==> config.mk <==
export PLATFORM = ihp-sg13g2
export DESIGN_NAME = audio_sample_player
export DESIGN_NICKNAME = d
export VERILOG_FILES = /design/src/rtl/audio_sample_player.sv
export SDC_FILE = /design/constraint.sdc
export NUM_CORES = 1
export LEC_CHECK = 0
export ABC_CLOCK_PERIOD_IN_PS = 3120
export BUFFER_PORTS_ARGS = -buffer_cell sg13g2_buf_4
export CORE_UTILIZATION = 61
export CTS_BUF_LIST = sg13g2_buf_8
export DETAILED_ROUTE_END_ITERATION = 8
export GPL_TIMING_DRIVEN = 1
export PLACE_DENSITY_LB_ADDON = 0.15
export SYNTH_ARGS = -nofsm -noshare
export SYNTH_HDL_FRONTEND = slang
export SYNTH_SLANG_ARGS = --single-unit
==> constraint.sdc <==
create_clock -name clk -period 3.12 [get_ports clk]
set_input_delay 0 -clock clk [delete_from_list [all_inputs] [get_ports clk]]
set_output_delay 0 -clock clk [all_outputs]
set_load 0.01 [all_outputs]
==> src/rtl/audio_sample_player.sv <==
// rtl/audio_sample_player.sv - paced sample-memory reader with volume scaling for the PWM stage
module audio_sample_player #(
  parameter int CLK_HZ      = 100_000_000,
  parameter int SAMPLE_HZ   = 8_000,
  parameter int ADDR_W      = 16,
  parameter int MEM_LATENCY = 2
) (
  input  logic              clk,
  input  logic              reset,
  input  logic              start,
  input  logic              stop,
  input  logic              loop_en,
  input  logic [ADDR_W-1:0] start_addr,
  input  logic [ADDR_W-1:0] end_addr,
  input  logic [4:0]        volume,
  output logic [ADDR_W-1:0] mem_addr,
  output logic              mem_rd_en,
  input  logic [7:0]        mem_data,
  output logic [7:0]        music_data,
  output logic              playing,
  output logic              sample_tick,
  output logic              done
);

  localparam int DIV   = CLK_HZ / SAMPLE_HZ;
  localparam int CNT_W = (DIV > 1) ? $clog2(DIV) : 1;
  localparam int LAT_W = (MEM_LATENCY > 1) ? $clog2(MEM_LATENCY) : 1;

  typedef enum logic [2:0] {IDLE, WAIT_TICK, READ, WAIT_DATA, FINISH} state_t;

  state_t            state, next_state;
  logic [CNT_W-1:0]  tick_cnt;
  logic [LAT_W-1:0]  lat_cnt;
  logic [ADDR_W-1:0] cur_addr, start_lat, end_lat;
  logic [7:0]        cap_data;
  logic [4:0]        cap_vol;
  logic              pending;
  logic              capture, at_end, finish_tick;
  logic signed [8:0]  delta;
  logic signed [14:0] prod, scaled;
  logic [7:0]        scaled_sample;

  // Next state and combinational outputs; stop outranks start, start outranks the walk
  always_comb begin
    next_state  = state;
    playing     = (state != IDLE);
    sample_tick = playing && (tick_cnt == CNT_W'(DIV - 1));
    mem_rd_en   = (state == READ);
    mem_addr    = (state == READ) ? cur_addr : '0;
    capture     = (state == WAIT_DATA) && (lat_cnt == LAT_W'(MEM_LATENCY - 1));
    at_end      = (cur_addr == end_lat);
    finish_tick = (state == FINISH) && sample_tick;
    if (stop) begin
      next_state = IDLE;
    end else if (start) begin
      next_state = WAIT_TICK;
    end else begin
      case (state)
        IDLE:      next_state = IDLE;
        WAIT_TICK: if (sample_tick) next_state = READ;
        READ:      next_state = WAIT_DATA;
        WAIT_DATA: if (capture) next_state = (at_end && !loop_en) ? FINISH : WAIT_TICK;
        FINISH:    if (sample_tick) next_state = IDLE;
        default:   next_state = IDLE;
      endcase
    end
  end

  // Offset-binary gain: 128 + floor((sample-128)*v/16); bit 7 flip re-adds the mid-scale offset
  always_comb begin
    delta         = $signed({1'b0, cap_data}) - 9'sd128;
    prod          = $signed({{6{delta[8]}}, delta}) * $signed({10'b0, cap_vol});
    scaled        = prod >>> 4;
    scaled_sample = scaled[7:0] ^ 8'h80;
  end

  // State, pacing counter, address walk, capture and output registers
  always_ff @(posedge clk) begin
    if (reset) begin
      state      <= IDLE;
      tick_cnt   <= '0;
      lat_cnt    <= '0;
      cur_addr   <= '0;
      start_lat  <= '0;
      end_lat    <= '0;
      cap_data   <= 8'd128;
      cap_vol    <= 5'd0;
      pending    <= 1'b0;
      music_data <= 8'd128;
      done       <= 1'b0;
    end else begin
      state <= next_state;
      done  <= 1'b0;

      if (stop || start || !playing || finish_tick)
        tick_cnt <= '0;
      else if (tick_cnt == CNT_W'(DIV - 1))
        tick_cnt <= '0;
      else
        tick_cnt <= tick_cnt + 1'b1;

      if (state == READ)
        lat_cnt <= '0;
      else if (state == WAIT_DATA)
        lat_cnt <= lat_cnt + 1'b1;

      if (stop) begin
        // Abandon any read in flight; the PWM goes straight to silence
        pending    <= 1'b0;
        music_data <= 8'd128;
      end else if (start) begin
        start_lat <= start_addr;
        end_lat   <= end_addr;
        cur_addr  <= start_addr;
        pending   <= 1'b0;
      end else begin
        if (capture) begin
          cap_data <= mem_data;
          cap_vol  <= (volume > 5'd16) ? 5'd16 : volume;
          pending  <= 1'b1;
          if (!at_end)
            cur_addr <= cur_addr + 1'b1;
          else if (loop_en)
            cur_addr <= start_lat;
        end
        if (finish_tick) begin
          music_data <= 8'd128;
          done       <= 1'b1;
        end else if (pending) begin
          music_data <= scaled_sample;
          pending    <= 1'b0;
        end
      end
    end
  end

endmodule

==> results of run 1 <==
==> Yosys cell counts (9+ instances only) <==
master / number
a22oi_1: 19
a21oi_1: 78
a221oi_1: 9
nand3_1: 31
or2_1: 9
and2_1: 28
nand2b_1: 9
nor4_1: 11
o21ai_1: 51
xnor2_1: 50
dfrbpq_1: 89
nor2_1: 87
buf_1: 67
nor3_1: 19
nand4_1: 13
inv_1: 26
xor2_1: 40
nand2_1: 172
==> flip-flops by register name, indices dropped and copies added (netlist names) <==
signal	count
cap_data	8
lat_cnt	1
cur_addr	16
tick_cnt	14
start_lat	16
end_lat	16
pending	1
done	1
cap_vol	5
state	3
music_data	8
==> final cells by class <==
type / instances / area [um^2]
Sequential cell: 89 / 4360
Tie cell: 89 / 646
Inverter: 26 / 142
Timing Repair Buffer: 187 / 2340
Fill cell: 844 / 4380
Clock inverter: 7 / 38.1
Multi-Input combinational cell: 666 / 6380
Clock buffer: 17 / 401
==> critical path, stage by stage (launching register included) <==
cell	delay, ns
dfrbpq_1	0.21
buf_1	0.16
nand4_1	0.24
mux2_2	0.23
and2_1	0.09
mux2_1	0.12
nor4_2	0.26
a21oi_2	0.15
a221oi_1	0.26
nand3_1	0.19
o21ai_1	0.17
a221oi_1	0.20
o21ai_1	0.14
nand4_1	0.17
a221oi_1	0.16
==> logic make-up after synthesis <==
group,share of synthesized area (%)
other cells,0.0629
mux,1.27
flops,37.8
buf+inv,6.93
compound gates,13.8
simple gates,28.8
xor+xnor,11.3
==> layer usage <==
| layer | vias to the layer above | global-route usage (%) | part of all wire (%) |
|---|---|---|---|
| Metal4 | 2 | 0.921 | 7.6 |
| Metal3 | 275 | 13.8 | 35 |
| Metal2 | 2830 | 32.9 | 58 |
| Metal5 | - | 0 | 0.070 |
| Metal1 | 3272 | - | - |
==> final timing paths <==
kind / start / end / slack [ns] / depth (start not counted)
max reg2reg: cap_data[2] / music_data[7] / 0.22 / 14
min: reset / state[0] / 0.02 / 3
min reg2reg: tick_cnt[0] / tick_cnt[0] / 0.28 / 1
max: cap_data[2] / music_data[7] / 0.22 / 14
==> timing repair <==
item,CTS,global route
endpoints found under the setup margin,0,2
hold buffers,46,0
hold endpoints to repair,47,0
setup buffers,0,6
==> stage by stage <==
stage,std cells,setup TNS [ns]
after floorplan,949,0
after global placement,1005,0
after detailed placement,1005,0
after CTS,1075,0
after global routing,1081,-0.0210
final,1081,0
==> power by group through the flow <==
stage | sequential (mW) | clock (mW) | combinational, mW
global route | 1.60 | 0.757 | 0.217
finish | 1.60 | 0.700 | 0.199
floorplan | 1.60 | 0 | 0.103
detailed placement | 1.61 | 0 | 0.155
global placement | 1.61 | 0 | 0.150
CTS | 1.60 | 0.708 | 0.191
==> out/qor.txt, run 1 <==
first-pass GRT wire length: 39100 um
switching share of power: 16.6%
Inserted Diodes: 0
failing checks: max-fanout violations
routability cong.: 0.510
buffers added on ports: 77
clk_skew: 0.00775 ns
Final WS setup: 0.215 ns
Synth warnings: 1
Die Height: 173 um
data arrival time of the worst path: 2.98 ns
Final Hold Viols: 0
most common cell after layout, fill and taps aside: nand2_1
post-layout minimum cycle time: 2.90 ns
Metal3 Wirelength: 8500 um
TritonCTS buffer count: 17
Post-Syn Area per Cell: 13.4 um^2
clock buffer depth: 2
routed vias: 6379
initial antenna violation count: 0
top-area cell type share of the netlist area: 37.8%
tap cells: 0
Gate power share: 7.9%
Clk Latency, worst-skew pair: 0.23 ns
CTS root buf: buf_8
fmax: 0.344 GHz
critical path fanouts, max: 8
vias per std cell: 5.90
Routed WL: 24400 um
post-DP HPWL: 18400 um
commonest non-fill, non-tap cells in the layout: nand2_1, dfrbpq_1, tiehi
die width: 173 um
CP required: 3.20 ns
clock power share: 28.0%
Post-Place Cell Area: 13100 um^2
initial DRC count: 538
Yosys top cell by area: dfrbpq_1
Min-Delay Path Class: in -> reg
DRT Pass-1 Iters: 5
Cell Pwr Density: 175 nW/um^2
WL/cell: 22.6 um
pins over their fanout limit: 1
io pins: 78
Synth cell types: 33
internal power: 2.08 mW
Area Growth Syn to Fin: 23.9%
Tot Pwr: 2.50 mW
Max Cap Viol: 0
dpl ws: 0.270 ns
Tcrit/Tclk final: 93.1%
Post-Synthesis Cells: 861
Metal4 Wirelength: 1840 um
# setup viols final: 0
Core Rows: 36
share of layout cells above drive strength 1: 9.16%
run status: finished, violations left
Die Footprint: 29800 um^2
Nets: 1126
CTS clk-pin slew, worst paths: 0.03 ns
synthesized cell area: 11500 um^2
DRC viols: 0
kind of start point of the critical path: flop
max-slew violation count: 0
DRT antenna net count: 0
register area share after synthesis: 37.8%
Peak VDD IR: 0.00240 V
vias in the first global route: 6203
Initial Util: 61.8%
NetSw: 0.416 mW
total number of H-tree levels: 4
Seq pwr share: 64.0%
Slew HR: 81.7%
gr usage total: 11.3%
most frequently used flop master after synthesis: dfrbpq_1
Synth area leaders: dfrbpq_1, nand2_1, xnor2_1
critical path class: reg -> reg
# clock sinks: 89
post_cts resized: 0
DRT Metal2 WL: 14000 um
Worst-Margin Slew: 0.458 ns
final core occ: 76.6%
core area: 18700 um^2
Pleak: 360 nW
pin count of the biggest net entering global routing: 17
worst hold slack: 0.0230 ns
Yosys reg bits: 89
Final Cell Area: 14300 um^2
CTS tree: done
grt ovf: 0
CP endpoint kind: flop
Note: power is estimated with default switching activity, not from simulation.
==> run 2: changes to the inputs <==
ABC_AREA = 1   (was default)
CORE_UTILIZATION = 60   (was 61)
==> out/qor.txt, run 2 <==
run status: finished, violations left
failing checks: max-fanout violations
# setup viols final: 0
DRC viols: 0
Core Rows: 34
most frequently used flop master after synthesis: dfrbpq_1
post-DP HPWL: 16300 um
slowest stage delay, CP: 0.20 ns
first-pass GRT wire length: 35100 um
Cell Pwr Density: 184 nW/um^2
worst hold slack: 0.0281 ns
critical path class: reg -> reg
CTS root buf: buf_8
pins over their fanout limit: 1
Largest regs: cur_addr x16, end_lat x16, start_lat x16
post-layout minimum cycle time: 2.25 ns
Die Height: 169 um
WL/cell: 20.0 um
CP endpoint kind: flop
gr usage total: 10.4%
setup_tns: 0 ns
DRT Pass-1 Iters: 5
grt ovf: 0
initial DRC count: 473
Die Footprint: 28400 um^2
register area share after synthesis: 40.7%
synthesized cell area: 10700 um^2
most numerous cell in the Yosys netlist: nand2_1
fillcell total: 729
max-slew violation count: 0
CTS clk-pin slew, worst paths: 0.03 ns
final core occ: 79.2%
data arrival time of the worst path: 2.36 ns
Synth top cells by count: nand2_1, inv_1, a21oi_1
CP required: 3.23 ns
kind of start point of the critical path: flop
routed vias: 5931
Synth cell types: 31
commonest non-fill, non-tap cells in the layout: nand2_1, inv_1, a21oi_1
vias per std cell: 5.59
Final Hold Viols: 0
Min-Delay Path Class: in -> reg
RSZ-0062 raised after global routing: no
buffers added on ports: 77
Yosys top cell by area: dfrbpq_1
Yosys reg bits: 89
routability cong.: 0.523
Peak VDD IR: 0.00217 V
clock buffer depth: 2
CTS tree: done
total number of H-tree levels: 4
fmax: 0.444 GHz
tap cells: 0
die width: 169 um
Worst-Margin Slew: 0.299 ns
Post-Syn Area per Cell: 13.0 um^2
Nets: 1106
cell repeated most along the worst path: nand2_2
TritonCTS buffer count: 17
Synth warnings: 1
top-area cell type share of the netlist area: 40.7%
clk_skew: 0.00459 ns
Routed WL: 21200 um
# clock sinks: 89
io pins: 78
Slew HR: 88.1%
Post-Synthesis Cells: 823
Max Cap Viol: 0
share of layout cells above drive strength 1: 12.4%
critical path fanouts, max: 8
most common cell after layout, fill and taps aside: nand2_1
Initial Util: 62.7%
pin count of the biggest net entering global routing: 17
Synth area leaders: dfrbpq_1, nand2_1, a21oi_1
initial antenna violation count: 0
core area: 17100 um^2
Clk Latency, worst-skew pair: 0.23 ns
Inserted Diodes: 0
Area Growth Syn to Fin: 26.4%
Critical Path Slowest Stage Cell: dfrbpq_1
Tcrit/Tclk final: 72.1%
DRT antenna net count: 0
vias in the first global route: 5778
Pleak: 313 nW
-- run 2: cell count changes after synthesis, moves of 9 or more --
| cell | previous run | this run |
|---|---|---|
| inv_1 | 26 | 116 |
| o21ai_1 | 51 | 86 |
| and2_1 | 28 | 7 |
| a21oi_1 | 78 | 94 |
| nand2_2 | 0 | 22 |
| nor4_1 | 11 | 2 |
| xor2_1 | 40 | 22 |
| nor2_1 | 87 | 72 |
| inv_2 | 0 | 9 |
| xnor2_1 | 50 | 26 |
| buf_1 | 67 | 28 |
| nand2_1 | 172 | 125 |
-- run 2: layout make-up --
cell class                 instances  area [um^2]  share of cell area [%]
multi-input combinational        570         5230                    38.6
sequential                        89         4360                    32.2
timing repair buffer             163         2160                    15.9
inverter                         126          708                    5.23
tie                               89          646                    4.77
clock buffer                      17          401                    2.96
clock inverter                     7         38.1                   0.281
-- run 2: final timing paths --
check,from,end,slack [ns],cells past startpoint
setup / recovery,cap_vol[2],music_data[7],0.87,26
hold / removal,mem_data[6],cap_data[6],0.03,3
setup reg to reg,cap_vol[2],music_data[7],0.87,26
hold reg to reg,tick_cnt[0],tick_cnt[0],0.28,1
-- run 2: per-layer routing --
| layer | wire length (um) | track usage, % |
|---|---|---|
| Metal5 | 35 | 0 |
| Metal4 | 1360 | 0.128 |
| Metal3 | 8050 | 13.8 |
| Metal2 | 11800 | 29.8 |
-- run 2: critical path, delay by kind of cell, from the launching register on --
kind	cells	cell delay, ns
AND/OR/NAND/NOR	23	1.55
flip-flops	1	0.20
buffers and inverters	2	0.23
AO/OA/AOI/OAI	1	0.15
-- run 2: cell families (layout without fill, tap and decap cells) --
| group | Yosys count | in the layout | synth area share (%) |
|---|---|---|---|
| other cells | 1 | 89 | 0.0678 |
| simple gates | 319 | 319 | 24.5 |
| buf+inv | 163 | 313 | 10.4 |
| flops | 89 | 89 | 40.7 |
| xor+xnor | 48 | 48 | 6.50 |
| compound gates | 203 | 203 | 17.8 |
-- run 2: power breakdown --
group	internal, mW	switching (mW)
registers	1.59	0.0190
logic	0.0995	0.0982
clock network	0.403	0.290
-- run 2: timing repair --
action                     CTS  global route
setup endpoints to repair    0             0
hold endpoints to repair    50             0
resized for setup            0             0
hold buffers                46             0
setup buffers                0             0
-- run 2: per-stage QoR --
stage,setup WS [ns],instance area [um^2],total power [mW],instances
finish,0.869,13500,2.50,1061
global route,0.545,13500,2.58,1061
CTS,0.872,13500,2.51,1061
detailed placement,0.903,12400,1.77,991
global placement,1.03,12400,1.77,991
floorplan,1.26,11400,1.71,911
